`src/rtl/sw_token_source.sv`:
```
// Clocked token injector feeding a self-timed switch stage over a
// 4-phase return-to-zero handshake (SENDOUT/BROUT out, ACKIN back).
//
// Ports:
//   CLK, RESETN              clock, async active-low reset
//   TOKEN_VALID/BR/READY     upstream token push (push = VALID & READY)
//   SENDOUT, BROUT           registered request and branch bit to stage
//   ACKIN                    stage acknowledge, asynchronous
//   CLR_ERR                  pulse to leave the error state
//   BUSY, TIMEOUT            activity and sticky handshake-timeout flags
//   CNT_A, CNT_B             acknowledged tokens per branch (wrapping)
module sw_token_source #(
   parameter int FIFO_DEPTH  = 4,
   parameter int SETUP_CYC   = 1,
   parameter int TIMEOUT_CYC = 1024,
   parameter int CNT_W       = 16
) (
   input  logic             CLK,
   input  logic             RESETN,
   input  logic             TOKEN_VALID,
   input  logic             TOKEN_BR,
   output logic             TOKEN_READY,
   output logic             SENDOUT,
   output logic             BROUT,
   input  logic             ACKIN,
   input  logic             CLR_ERR,
   output logic             BUSY,
   output logic             TIMEOUT,
   output logic [CNT_W-1:0] CNT_A,
   output logic [CNT_W-1:0] CNT_B
);

   localparam int AW = $clog2(FIFO_DEPTH);
   localparam int TMAX =
      (TIMEOUT_CYC > SETUP_CYC) ? TIMEOUT_CYC : SETUP_CYC;
   localparam int TW = $clog2(TMAX + 1);
   localparam bit TMO_EN = (TIMEOUT_CYC > 0);
   localparam logic [TW-1:0] SETUP_INIT = TW'(SETUP_CYC - 1);
   localparam logic [TW-1:0] TMO_LAST =
      TW'((TIMEOUT_CYC > 0) ? TIMEOUT_CYC - 1 : 0);

   typedef enum logic [2:0] {
      IDLE,
      SETUP,
      REQ,
      RTZ,
      ERR
   } state_t;

   state_t          state, state_n;
   logic [TW-1:0]   tmr, tmr_n;
   logic            send_n, br_n, to_n;
   logic            pop, inc_a, inc_b;
   logic            tmo_hit;

   logic            ack_m, ack_s;

   logic            mem [FIFO_DEPTH];
   logic [AW:0]     wptr, rptr;
   logic            empty, full, push, head;

   // ACKIN comes from a self-timed domain; only ack_s feeds decisions.
   always_ff @(posedge CLK or negedge RESETN) begin
      if (!RESETN) begin
         ack_m <= 1'b0;
         ack_s <= 1'b0;
      end else begin
         ack_m <= ACKIN;
         ack_s <= ack_m;
      end
   end

   // Token buffer: extra pointer bit separates full from empty.
   assign empty = (wptr == rptr);
   assign full  = (wptr[AW] != rptr[AW]) &&
                  (wptr[AW-1:0] == rptr[AW-1:0]);
   assign push  = TOKEN_VALID && !full;
   assign head  = mem[rptr[AW-1:0]];

   always_ff @(posedge CLK) begin
      if (push) mem[wptr[AW-1:0]] <= TOKEN_BR;
   end

   always_ff @(posedge CLK or negedge RESETN) begin
      if (!RESETN) begin
         wptr <= '0;
         rptr <= '0;
      end else begin
         if (push) wptr <= wptr + 1'b1;
         if (pop)  rptr <= rptr + 1'b1;
      end
   end

   // State register; SENDOUT/BROUT are flops so the stage sees no glitches.
   always_ff @(posedge CLK or negedge RESETN) begin
      if (!RESETN) begin
         state   <= IDLE;
         tmr     <= '0;
         SENDOUT <= 1'b0;
         BROUT   <= 1'b0;
         TIMEOUT <= 1'b0;
         CNT_A   <= '0;
         CNT_B   <= '0;
      end else begin
         state   <= state_n;
         tmr     <= tmr_n;
         SENDOUT <= send_n;
         BROUT   <= br_n;
         TIMEOUT <= to_n;
         if (inc_a) CNT_A <= CNT_A + 1'b1;
         if (inc_b) CNT_B <= CNT_B + 1'b1;
      end
   end

   assign tmo_hit = TMO_EN && (tmr == TMO_LAST);

   // Next state. Acknowledge wins over timeout in the same cycle.
   always_comb begin
      state_n = state;
      tmr_n   = tmr;
      send_n  = SENDOUT;
      br_n    = BROUT;
      to_n    = TIMEOUT;
      pop     = 1'b0;
      inc_a   = 1'b0;
      inc_b   = 1'b0;
      unique case (state)
         IDLE: begin
            send_n = 1'b0;
            if (!empty && !ack_s) begin
               br_n    = head;
               pop     = 1'b1;
               tmr_n   = SETUP_INIT;
               state_n = SETUP;
            end
         end
         SETUP: begin
            if (tmr == '0) begin
               send_n  = 1'b1;
               tmr_n   = '0;
               state_n = REQ;
            end else begin
               tmr_n = tmr - 1'b1;
            end
         end
         REQ: begin
            if (ack_s) begin
               send_n  = 1'b0;
               inc_a   = !BROUT;
               inc_b   = BROUT;
               tmr_n   = '0;
               state_n = RTZ;
            end else if (tmo_hit) begin
               send_n  = 1'b0;
               to_n    = 1'b1;
               state_n = ERR;
            end else begin
               tmr_n = tmr + 1'b1;
            end
         end
         RTZ: begin
            send_n = 1'b0;
            if (!ack_s) begin
               state_n = IDLE;
            end else if (tmo_hit) begin
               to_n    = 1'b1;
               state_n = ERR;
            end else begin
               tmr_n = tmr + 1'b1;
            end
         end
         ERR: begin
            send_n = 1'b0;
            // Leaving with ack high would start the next token mid-phase.
            if (CLR_ERR && !ack_s) begin
               to_n    = 1'b0;
               state_n = IDLE;
            end
         end
         default: state_n = IDLE;
      endcase
   end

   always_comb begin
      TOKEN_READY = !full;
      BUSY        = (state != IDLE) || !empty;
   end

endmodule

```
`config.mk`:
```
export PLATFORM = asap7
export DESIGN_NAME = sw_token_source
export DESIGN_NICKNAME = d
export VERILOG_FILES = /design/src/rtl/sw_token_source.sv
export SDC_FILE = /design/constraint.sdc
export NUM_CORES = 1
export LEC_CHECK = 0
export BUFFER_PORTS_ARGS = -buffer_cell BUFx4_ASAP7_75t_R
export CAP_MARGIN = 20
export CORE_MARGIN = 1
export CORE_UTILIZATION = 59
export CORNER = BC
export DETAILED_ROUTE_END_ITERATION = 6
export PLACE_DENSITY = 0.83
export SLEW_MARGIN = 20
export SYNTH_ARGS = -nofsm -noshare
export SYNTH_HDL_FRONTEND = slang
export SYNTH_SLANG_ARGS = --single-unit
export TNS_END_PERCENT = 1
```
`constraint.sdc`:
```
# times in ps, capacitances in fF
create_clock -name CLK -period 310 [get_ports CLK]
set_input_delay 46.5 -clock CLK [delete_from_list [all_inputs] [get_ports CLK]]
set_output_delay 46.5 -clock CLK [all_outputs]
set_load 2 [all_outputs]
```
[Yosys cells after proc, flatten, opt, wreduce, memory -nomap -nowiden]
Memories as Yosys holds them, arrays and structs flattened. A register that Yosys moved wholly into a read port is not among the register bits.
Cells that the tools add are included.
W data, S select, Z words.
Storage, ports and cells
  register bits: 56
  memory bits (writable): 4
  input bits: 6
  output and inout bits: 37
  logic and storage cells: 83
  memories: 1
Memories
  mem: words 4, width 1, rd ports 1, clocked after Yosys merged registers in 1, wr ports 1, line 58  | logic mem [FIFO_DEPTH];
Cells by class
  add/subtract/negate cells: 6
  equality and inequality tests: 14
  multiplexer cells: 30
  reduce and logical (&&, ||, !) cells: 22
Operators with widths (count)
  $mux W11: 5
  $pmux W11 S4: 1
  $add A16 B1 Y16 const B: 2
  $mux W3: 6
  $mux W1: 15
  $pmux W3 S5: 1
  $add A11 B1 Y11 const B: 1
  $eq A11 B10 Y1 const B: 1
  $logic_not A11 Y1: 1
  $sub A11 B1 Y11 const B: 1
  $ne A2 B2 Y1 const B: 5
  $reduce_and A3 Y1: 3
  $reduce_bool A3 Y1: 3
  $add A3 B1 Y3 const B: 2
  $eq A3 B2 Y1 const B: 2
  $pmux W1 S3: 2
  $logic_not A1 Y1: 5
  $logic_and A1 B1 Y1: 4
  $reduce_and A4 Y1: 1
  $reduce_bool A4 Y1: 1
  $eq A3 B1 Y1 const B: 1
  $eq A3 B3 Y1: 1
  $eq A3 B3 Y1 const B: 1
  $logic_not A3 Y1: 1
  other kinds (6): 6

[Logic depth before layout (Yosys ltp)]
Gate-level depths: netlist of run 1.
  depth in word-level cells: 6
  mapped depth: 7
  mapped depth without buffers: 5

[Worst setup path after synthesis of run 1]
Ideal clock, no wire load.
  kind: reg-to-reg
  start: register state[2]
  end: register CNT_B[15]
  setup time: 14.7 ps
  arrival: 211.0 ps
  data required time: 295.3 ps
  path slack: 84.4 ps
  stages on the path, launching flop included: 8
  buffers on the path: 2
  clock period less this slack: 225.6 ps
  path through: DFFASRHQNx1 BUFx6f INVx6 OR5x1 OR5x1 BUFx3 OR4x2 XNOR2x2
Between the ends
  longest elaborated chain between the ends: 2
Ends and longest elaborated chain
  from (decl): line 50  | state_t state, state_n;
  from (signal assigned): line 105  | state <= state_n;
  $eq A3 B2 Y1: line 127  | unique case (state)
  $mux W1: line 127
  to (signal assigned): line 111  | if (inc_b) CNT_B <= CNT_B + 1'b1;
  to (decl): line 30  | output logic [CNT_W-1:0] CNT_B
Every way passes these cells.
A chain may end at the register's enable or synchronous reset.

[Final worst setup path of run 1]
Same ends and word-level chain as after synthesis.

==> results of run 1 <==
-- area by class of cell --
cell class	instances	area, sq um
clock buffers	9	0.656
inverters	53	2.39
tie cells	57	2.49
repair buffers	48	4.80
fillers	421	24.5
clock inverters	7	0.889
well taps	68	1.98
flip-flops and latches	61	22.8
multi-input cells	232	26.3
-- stage by stage --
stage / std cells / util [%] / power (mW) / hold slack, ps
after floorplan: 428 / - / 1.06 / 29.6
after global placement: 518 / 69.9 / 1.14 / 31.0
after detailed placement: 518 / 69.9 / 1.15 / 31.1
after CTS: 535 / 71.8 / 1.34 / 11.3
after global routing: 535 / 71.8 / 1.39 / 8.96
final: 535 / 71.8 / 1.34 / 11.6
-- state kept, by name (all words and copies together), names as in the netlist --
name,count
SENDOUT,1
ack_m,1
wptr,3
BROUT,1
tmr,11
CNT_B,16
ack_s,1
state,3
TIMEOUT,1
rptr,3
CNT_A,16
mem,4
-- Yosys cell counts (all sizes together), types with 8 or more instances --
master | number | area [sq um]
AO21 | 13 | 1.14
DFFASRHQN | 57 | 21.6
OR5 | 12 | 1.40
NOR2 | 15 | 1.31
NAND2 | 16 | 1.40
AND2 | 16 | 1.40
BUF | 25 | 1.91
INV | 53 | 2.39
XNOR2 | 32 | 5.16
AOI21 | 10 | 1.17
OR4 | 14 | 1.49
OR2 | 8 | 0.700
AND3 | 17 | 1.49
OR3 | 19 | 1.81
OA21 | 10 | 1.02
OAI21 | 12 | 1.40
-- metal layers --
metal	up-vias	wire, um	global-route usage [%]
M6	0	0	0
M2	2018	336	20.5
M3	224	463	17.2
M1	1385	-	-
M5	0	27	2.72
M4	36	92	2.69
M7	-	0	0
-- worst max path at each step --
stage / end / slack, ps / cells past startpoint
3_3_place_gp: CNT_B[15] / 60 / 5
5_1_grt: CNT_B[15] / 49 / 5
4_1_cts: CNT_B[15] / 55 / 5
3_5_place_dp: CNT_B[15] / 59 / 5
6_report: CNT_B[15] / 53 / 5
2_1_floorplan: CNT_B[15] / 84 / 7
-- cells by family (layout without fill, tap and decap cells) --
logic type / Yosys count / after routing
AND/OR/NAND/NOR: 124 / 124
flip-flops: 61 / 61
other: 1 / 57
AO/OA/AOI/OAI: 71 / 71
buffers and inverters: 78 / 117
XOR/XNOR: 37 / 37
-- worst max-delay path, cell delays in order (launching register included) --
cell and delay (ps):
DFFASRHQNx1 72, INVx6 13, OR5x1 46, OR5x1 53, OR4x2 37, XNOR2x2 21
-- power groups by stage --
stage | registers (mW) | clock network (mW) | logic (mW)
after floorplan | 0.390 | 0 | 0.673
after CTS | 0.443 | 0.193 | 0.704
after global routing | 0.452 | 0.203 | 0.734
final | 0.443 | 0.192 | 0.704
after detailed placement | 0.451 | 0 | 0.701
after global placement | 0.448 | 0 | 0.692
==> summary.txt, run 1 <==
Outcome
  • Status: complete, no violations

Finish
  • Area growth, synth to finish: 16.6%
  • Share of cells above drive strength 1: 32.5%
  • Fin area: 62.3 sq um
  • Diodes inserted: 0
  • # nets final: 468
  • Most frequent cells in the layout: DFFASRHQNx1, TIEHIx1, INVx1

Route
  • Via density: 6.85
  • Per-cell routed wire length: 1.72 um
  • Via count: between 3k and 4k
  • Final WL: 919 um
  • Drt pass-1 iters: 4
  • Routed Antenna Nets: 0
  • Starting DRC count in detailed routing: 105
  • DRC errors left: 0

Clocking
  • CTS tree: built
  • Post-CTS sizing: 0
  • CTS Buffer Depth: 2
  • Clk sink count: 61
  • Clk slew on worst S/H paths: 29 ps
  • Post-CTS setup buffer count: 0
  • Clock latency at the later pin of the worst-skew pair: 47 ps
  • Root Driver: BUFx2
  • Post-CTS Hold Fix Bufs: 1
  • CTS Buf Count: 9
  • H-Tree Depth: 3

Synth
  • Yosys warnings: 1
  • Post-synthesis simple-gate area fraction: 22.1%
  • Adder-cell share of the synthesized area: 0%
  • Largest family of logic cells by synthesized area: simple AND/OR/NAND/NOR gates
  • Primary FF master, synth: DFFASRHQNx1
  • Syn Inst Count: 372
  • Async S/R FF share, synth: 93.4%
  • Netlist cell types: 40
  • Compound-Gate Fraction of Synth Area: 16.0%
  • XOR/XNOR Fraction of Synth Area: approximately 11%
  • Cell Area, Synth: 53.4 sq um
  • #FFs+latches synth: 61
  • Syn avg cell area: 0.144 sq um
  • Register area share after synthesis: 42.6%

Power and ir drop
  • Leakage: 32.4 nW
  • Net switching power: 0.567 mW
  • Switch share: 42.3%
  • Power Density: 21500 nW/um^2
  • Logic gate share of total power: between 50% and 60%
  • Part of the power in registers: 33.1%
  • Clock share of power: 14.3%
  • P_int: 0.773 mW
  • Max VDD drop: 6.95 mV

Critical path
  • Worst Setup Start Kind: register
  • R2r endpoint: CNT_B[15]
  • R2R setup slack: 53 ps
  • Kind of critical path: reg -> reg
  • Crit path DAT: 293 ps
  • Crit path launch: state[2]
  • WP data required: between 300 and 400 ps
  • Crit path max fanout: 10
  • FF-to-FF path depth: 5
  • Crit Reg-Reg Startpoint: state[2]
  • Worst Setup End Kind: register

STA
  • Fin crit share: 83.0%
  • Slew HR: 66.1%
  • Final hold viol count: 0
  • Worst-margin pin slew: 109 ps
  • Skew final: 4.61 ps
  • Max Fclk: 3890 MHz
  • Post-layout min period: between 200 and 300 ps
  • Setup TNS: 0 ps
  • Final worst setup slack: 52.6 ps
  • Fin. max-slew vios: 0
  • # setup viols final: 0
  • RSZ-0062 raised after global routing: no

GRT
  • Gr usage total: 8.78%
  • Overflow after GRT: 0
  • Global-route wire length before repair: between 1500 and 2000 um
  • Largest net degree at the start of global routing: 58
  • Vias in the first global route: approximately 3.3k

Placed design
  • Global placement routability congestion: 0.551
  • Post-detail-place hpwl: 671 um
  • Placed cell areas: 60.7 sq um
  • I/O Buffers: 42
  • Place WS: between 50 and 60 ps

Die
  • Die Width: roughly 12 um
  • Die Footprint: 133 sq um
  • CORE AREA: 86.8 sq um
  • Initial Utilization: 61.6%
  • Rows: 34
  • Num ports: 43
  • Die height: 11.5 um

Run
  • Max cap viols: 0

Hold path
  • Min-delay worst type: in -> async
(Power assumes the default switching activity.)
==> run 2, diff against run 1 <==
==> constraint.sdc (replaced) <==
# times in ps, capacitances in fF
create_clock -name CLK -period 266 [get_ports CLK]
set_input_delay 39.9 -clock CLK [delete_from_list [all_inputs] [get_ports CLK]]
set_output_delay 39.9 -clock CLK [all_outputs]
set_load 2 [all_outputs]
==> run 2 against run 1 <==
Via count up 1.6%. Count of clock-buffer cells in the layout up 1. Largest cell class unchanged. Critical path type unchanged. First-iteration DRC count down 11%. Highest routed layer unchanged. Non-clock buffer count up 9. Largest power group unchanged. Critical endpoint unchanged. Utilization up 1.3 points.
==> summary.txt, run 2 (synthesis results as in run 1) <==
Power and ir drop
  • Part of the power in registers: 29.9% (-3.2 points)
  • Leakage: 33.4 nW (+3.1%)
  • Logic gate share of total power: 55.0% (+2.4 points)
  • Max VDD drop: 9.18 mV (+32%)
  • Net switching power: 0.660 mW (+16%)
  • P_int: 0.948 mW (+23%)
  • Clock share of power: 15.1% (+0.8 points)
  • Power Density: 25400 nW/um^2 (+18%)
  • Switch share: 41.0% (-1.3 points)

Route
  • Routed Antenna Nets: 0 (unchanged)
  • DRC errors left: 0 (unchanged)
  • M4 wire length: 92 um (unchanged)
  • Via count: 3723 (+1.6%)
  • Per-cell routed wire length: 1.70 um (-1.1%)
  • M2 wire length: 325 um (-3.3%)
  • Drt pass-1 iters: 4 (unchanged)
  • Starting DRC count in detailed routing: 93 (-11%)
  • M3 WL: 479 um (+3.5%)
  • Final WL: 924 um (+0.54%)
  • Via density: 6.84 (about the same)

Clocking
  • CTS Buf Count: 9 (unchanged)
  • Clk sink count: 61 (unchanged)
  • CTS Buffer Depth: 2 (unchanged)
  • Root Driver: BUFx2
  • Post-CTS Hold Fix Bufs: 1 (unchanged)
  • CTS tree: built
  • Post-CTS sizing: 0 (unchanged)
  • Post-CTS setup buffer count: 0 (unchanged)
  • Clock latency at the later pin of the worst-skew pair: 47 ps (about the same)
  • Clk slew on worst S/H paths: 30 ps (about the same)
  • H-Tree Depth: 3 (unchanged)

Critical path
  • Crit path max fanout: 10 (unchanged)
  • WP data required: 301 ps (-45 ps)
  • Worst Setup Start Kind: register
  • Crit path DAT: 279 ps (-14 ps)
  • Crit path launch: state[2]
  • Worst Setup End Kind: register
  • Crit Reg-Reg Startpoint: state[2]
  • Kind of critical path: reg -> reg

STA
  • Post-layout min period: 244 ps (-13.3 ps)
  • RSZ-0062 raised after global routing: no
  • # setup viols final: 0 (unchanged)
  • Setup TNS: 0 ps (unchanged)
  • Fin. max-slew vios: 0 (unchanged)
  • Final hold slack: 4.37 ps (-7.24 ps)
  • Final hold viol count: 0 (unchanged)
  • Worst-margin pin slew: 104 ps (-5.01 ps)
  • Slew HR: 67.7% (+1.6 points)
  • Skew final: 4.58 ps (-0.0345 ps)
  • Max Fclk: 4100 MHz (+5.5%)
  • Fin crit share: 91.7% (+8.7 points)

Finish
  • Fin area: 63.4 sq um (+1.9%)
  • # nets final: 477 (+1.9%)
  • Most frequent cells in the layout: DFFASRHQNx1, TIEHIx1, INVx1
  • Post-route insts no fill: 544 (+1.7%)
  • Diodes inserted: 0 (unchanged)
  • Largest regs: CNT_A: 16 flops, CNT_B: 16 flops, tmr: 11 flops
  • Fillers: 425 (+0.95%)
  • Area growth, synth to finish: 18.8%
  • Share of cells above drive strength 1: 33.8% (+1.3 points)

Outcome
  • Status: complete, no violations

GRT
  • Vias in the first global route: 3419 (+2.9%)
  • M2 Use GR: 18.9% (-1.6 points)
  • Largest net degree at the start of global routing: 58 (unchanged)
  • Global-route wire length before repair: 1540 um (-0.97%)
  • Overflow after GRT: 0 (unchanged)
  • GRT M3 Usage: 17.8% (+0.59 points)
  • Grt M4 use: 3.32% (+0.63 points)
  • Gr busiest metal: M2
  • Gr usage total: 8.68% (-0.099 points)

Die
  • Die Width: 11.5 um (unchanged)
  • Rows: 34 (unchanged)
  • CORE AREA: 86.8 sq um (unchanged)
  • Initial Utilization: 61.6% (unchanged)
  • Num ports: 43 (unchanged)
  • Die Footprint: 133 sq um (unchanged)
  • Die height: 11.5 um (unchanged)

Placed design
  • DP Cell Count: 527 (+1.7%)
  • I/O Buffers: 42 (unchanged)
  • Global placement routability congestion: 0.576 (+4.5%)
  • Placed cell areas: 61.4 sq um (+1.3%)
  • Post-detail-place hpwl: 689 um (+2.6%)

Hold path
  • Min-delay worst type: in -> async

Run
  • Max cap viols: 0 (unchanged)
-- run 2: critical path, stage by stage, from the launching register on --
cell	delay, ps
DFFASRHQNx1	58
INVx6	11
OR5x1	46
OR5x1	55
OR4x2	37
XNOR2x2	21
-- run 2: power groups by stage --
stage | clock [mW] | sequential (mW) | combinational (mW)
2_1_floorplan | 0 | 0.454 | 0.785
3_3_place_gp | 0 | 0.487 | 0.872
3_5_place_dp | 0 | 0.489 | 0.883
4_1_cts | 0.247 | 0.480 | 0.886
5_1_grt | 0.258 | 0.487 | 0.922
6_report | 0.243 | 0.480 | 0.885
-- run 2: cell type report --
class | count | area (sq um) | share of cell area (%)
tap | 68 | 1.98 | 3.13
multi-input combinational | 232 | 26.3 | 41.4
timing repair buffer | 57 | 5.58 | 8.80
sequential | 61 | 22.8 | 35.9
tie | 57 | 2.49 | 3.93
inverter | 53 | 2.39 | 3.77
clock buffer | 10 | 0.889 | 1.40
clock inverter | 6 | 1.04 | 1.63
-- run 2: metal layers --
metal	share of wire [%]	vias to the layer above
M1	-	1403
M2	35	2051
M3	52	236
M4	10	33
M5	2.9	0
M6	0	0
M7	0	-
-- run 2: metrics by stage --
stage                     setup WS, ps  util, %  total power [mW]
after floorplan                   40.4        -              1.24
after global placement            31.9     70.8              1.36
after CTS                         24.9     73.1              1.61
after detailed placement          28.5     70.8              1.37
final                             21.9     73.1              1.61
after global routing              21.0     73.1              1.67
-- run 2: final timing paths --
check,end,cells after the start,slack [ps]
max reg2reg,CNT_B[15],5,22
min,CNT_A[8],1,4
min in group CLK,ack_m,2,6
max in group asynchronous,tmr[3],1,230
min reg2reg,ack_s,1,31
max,CNT_B[15],5,22
==> run 3, diff against run 2 <==
--- a/config.mk
+++ b/config.mk
@@ -7,11 +7,15 @@
 export LEC_CHECK = 0
 export BUFFER_PORTS_ARGS = -buffer_cell BUFx4_ASAP7_75t_R
 export CAP_MARGIN = 20
+export CELL_PAD_IN_SITES_DETAIL_PLACEMENT = 0
+export CELL_PAD_IN_SITES_GLOBAL_PLACEMENT = 1
 export CORE_MARGIN = 1
-export CORE_UTILIZATION = 59
+export CORE_UTILIZATION = 48
 export CORNER = BC
+export CTS_BUF_LIST = BUFx16f_ASAP7_75t_R
 export DETAILED_ROUTE_END_ITERATION = 6
-export PLACE_DENSITY = 0.83
+export PLACE_DENSITY = 0.84
+export SETUP_SLACK_MARGIN = 20.0
 export SLEW_MARGIN = 20
 export SYNTH_ARGS = -nofsm -noshare
 export SYNTH_HDL_FRONTEND = slang
==> run 3 against run 2 <==
Sequential share of layout area shrank 0.92 points. Global-route usage decreased by 1.3 points. Sequential power about the same. Maximum frequency increased by 2.6%. Wire length grew 1.1%. Clock power increased by 98%. Final cell count is 1.5% higher. Count of clock-buffer cells in the layout shrank 1. Utilization shrank 13 points.
==> summary.txt, run 3 (synthesis results as in run 1) <==
Route
  • Per-cell routed wire length: 1.69 um (-0.38%)
  • DRC errors left: 0 (unchanged)
  • Via count: 3633 (-2.4%)
  • M2 wire length: 362 um (+11%)
  • M3 WL: 471 um (-1.7%)
  • M4 wire length: 73 um (-21%)
  • Starting DRC count in detailed routing: 116 (+25%)
  • Via density: 6.58 (-3.8%)
  • Routed Antenna Nets: 0 (unchanged)
  • Drt pass-1 iters: 4 (unchanged)
  • Final WL: 934 um (+1.1%)

GRT
  • Vias in the first global route: 3455 (+1.1%)
  • GRT M3 Usage: 14.4% (-3.4 points)
  • Overflow after GRT: 0 (unchanged)
  • Largest net degree at the start of global routing: 58 (unchanged)
  • M2 Use GR: 17.0% (-1.9 points)
  • Grt M4 use: 2.68% (-0.64 points)
  • Gr usage total: 7.43% (-1.3 points)
  • Gr busiest metal: M2
  • Global-route wire length before repair: 1580 um (+2.9%)

Clocking
  • CTS Buffer Depth: 2 (unchanged)
  • H-Tree Depth: 3 (unchanged)
  • Clock latency at the later pin of the worst-skew pair: 37 ps (-10 ps)
  • Post-CTS setup buffer count: 0 (unchanged)
  • Clk sink count: 61 (unchanged)
  • CTS Buf Count: 9 (unchanged)
  • Clk slew on worst S/H paths: 8 ps (-22 ps)
  • CTS tree: built
  • Root Driver: BUFx16f

Die
  • Initial Utilization: 49.7% (-12 points)
  • Die Footprint: 157 sq um (+19%)
  • Rows: 38 (+12%)
  • Die Width: 12.5 um (+9.0%)
  • Num ports: 43 (unchanged)
  • CORE AREA: 107 sq um (+24%)
  • Die height: 12.5 um (+9.0%)

Critical path
  • Kind of critical path: reg -> reg
  • R2R setup slack: 28 ps (+6 ps)
  • Worst Setup End Kind: register
  • Worst Setup Start Kind: register
  • Crit path max fanout: 10 (unchanged)
  • FF-to-FF path depth: 5 (unchanged)
  • Crit path DAT: 259 ps (-19 ps)
  • WP data required: 288 ps (-13 ps)

Finish
  • Share of cells above drive strength 1: 33.8% (unchanged)
  • Area growth, synth to finish: 21.9%
  • Fillers: 551 (+30%)
  • Fin util: 60.6% (-13 points)
  • Largest regs: CNT_A: 16 flops, CNT_B: 16 flops, tmr: 11 flops
  • Most frequent cells in the layout: DFFASRHQNx1, TIEHIx1, INVx1
  • # nets final: 477 (unchanged)
  • Fin area: 65.1 sq um (+2.6%)
  • Diodes inserted: 0 (unchanged)

STA
  • Final worst setup slack: 28.2 ps (+6.24 ps)
  • Fin. max-slew vios: 0 (unchanged)
  • Post-layout min period: 238 ps (-6.24 ps)
  • Final hold slack: 7.47 ps (+3.09 ps)
  • Max Fclk: 4200 MHz (+2.6%)
  • RSZ-0062 raised after global routing: no
  • Skew final: 2.84 ps (-1.74 ps)
  • Slew HR: 65.7% (-2.0 points)
  • Worst-margin pin slew: 110 ps (+6.37 ps)
  • # setup viols final: 0 (unchanged)
  • Final hold viol count: 0 (unchanged)
  • Setup TNS: 0 ps (unchanged)
  • Fin crit share: 89.4% (-2.3 points)

Hold path
  • Min-delay worst type: in -> reg
  • Hold Path Cell Cnt: 1

Placed design
  • Post-detail-place hpwl: 679 um (-1.5%)
  • Placed cell areas: 61.8 sq um (+0.52%)
  • I/O Buffers: 42 (unchanged)
  • Global placement routability congestion: 0.540 (-6.2%)
  • Place WS: 27.9 ps (-0.579 ps)

Outcome
  • Status: complete, no violations

Power and ir drop
  • Max VDD drop: 11.0 mV (+20%)
  • Power Density: 28500 nW/um^2 (+12%)
  • Leakage: 35.6 nW (+6.5%)

Run
  • Max cap viols: 0 (unchanged)
[run 3: cell count changes in the layout (fill, tap and decap cells not counted), sizes merged]
| cell | before | now |
|---|---|---|
| BUF | 67 | 66 |
| CKINVDC | 2 | 0 |
| INV | 57 | 60 |
[run 3: stage by stage]
| step | total power [mW] | std cells |
|---|---|---|
| after detailed placement | 1.37 | 536 |
| after global routing | 1.92 | 552 |
| final | 1.85 | 552 |
| after global placement | 1.37 | 536 |
| after CTS | 1.86 | 552 |
| after floorplan | 1.24 | 428 |
[run 3: final timing paths]
| check | startpoint | end |
|---|---|---|
| setup / recovery | state[2] | CNT_B[15] |
| hold / removal | ACKIN | ack_m |
| setup reg to reg | state[2] | CNT_B[15] |
| hold reg to reg | ack_m | ack_s |
| max in group asynchronous | RESETN | tmr[2] |
| min in group asynchronous | RESETN | CNT_A[14] |
[run 3: repair_timing]
action                                  CTS  global route
hold buffers                              0             0
gates resized for setup                   0             1
endpoints found under the setup margin    0             1
[run 3: critical path: stages, from the launching register on]
cell and delay, ps:
DFFASRHQNx1 53, INVx6 11, OR5x1 46, OR5x2 53, OR4x2 35, XNOR2x2 21
[run 3: cell type report]
| class | instances | area [sq um] | area share [%] |
|---|---|---|---|
| tap | 76 | 2.22 | 3.40 |
| clock inverter | 7 | 0.437 | 0.672 |
| sequential | 61 | 22.8 | 35.0 |
| clock buffer | 9 | 2.89 | 4.43 |
| multi-input combinational | 232 | 26.3 | 40.4 |
| tie | 57 | 2.49 | 3.83 |
| timing repair buffer | 57 | 5.60 | 8.60 |
| inverter | 53 | 2.39 | 3.67 |
[run 3: report_power, final]
group	leakage (nW)	internal, mW	switching (mW)	total [mW]
combinational	25.7	0.471	0.420	0.890
sequential	6.74	0.396	0.0851	0.481
clock	3.20	0.315	0.167	0.482
total	35.6	1.18	0.671	1.85
[run 3: routing by layer]
metal	vias to the layer above	part of all wire, %
M7	-	0
M5	0	2.8
M2	2010	39
M4	35	7.8
M1	1403	-
M6	0	0
M3	185	50
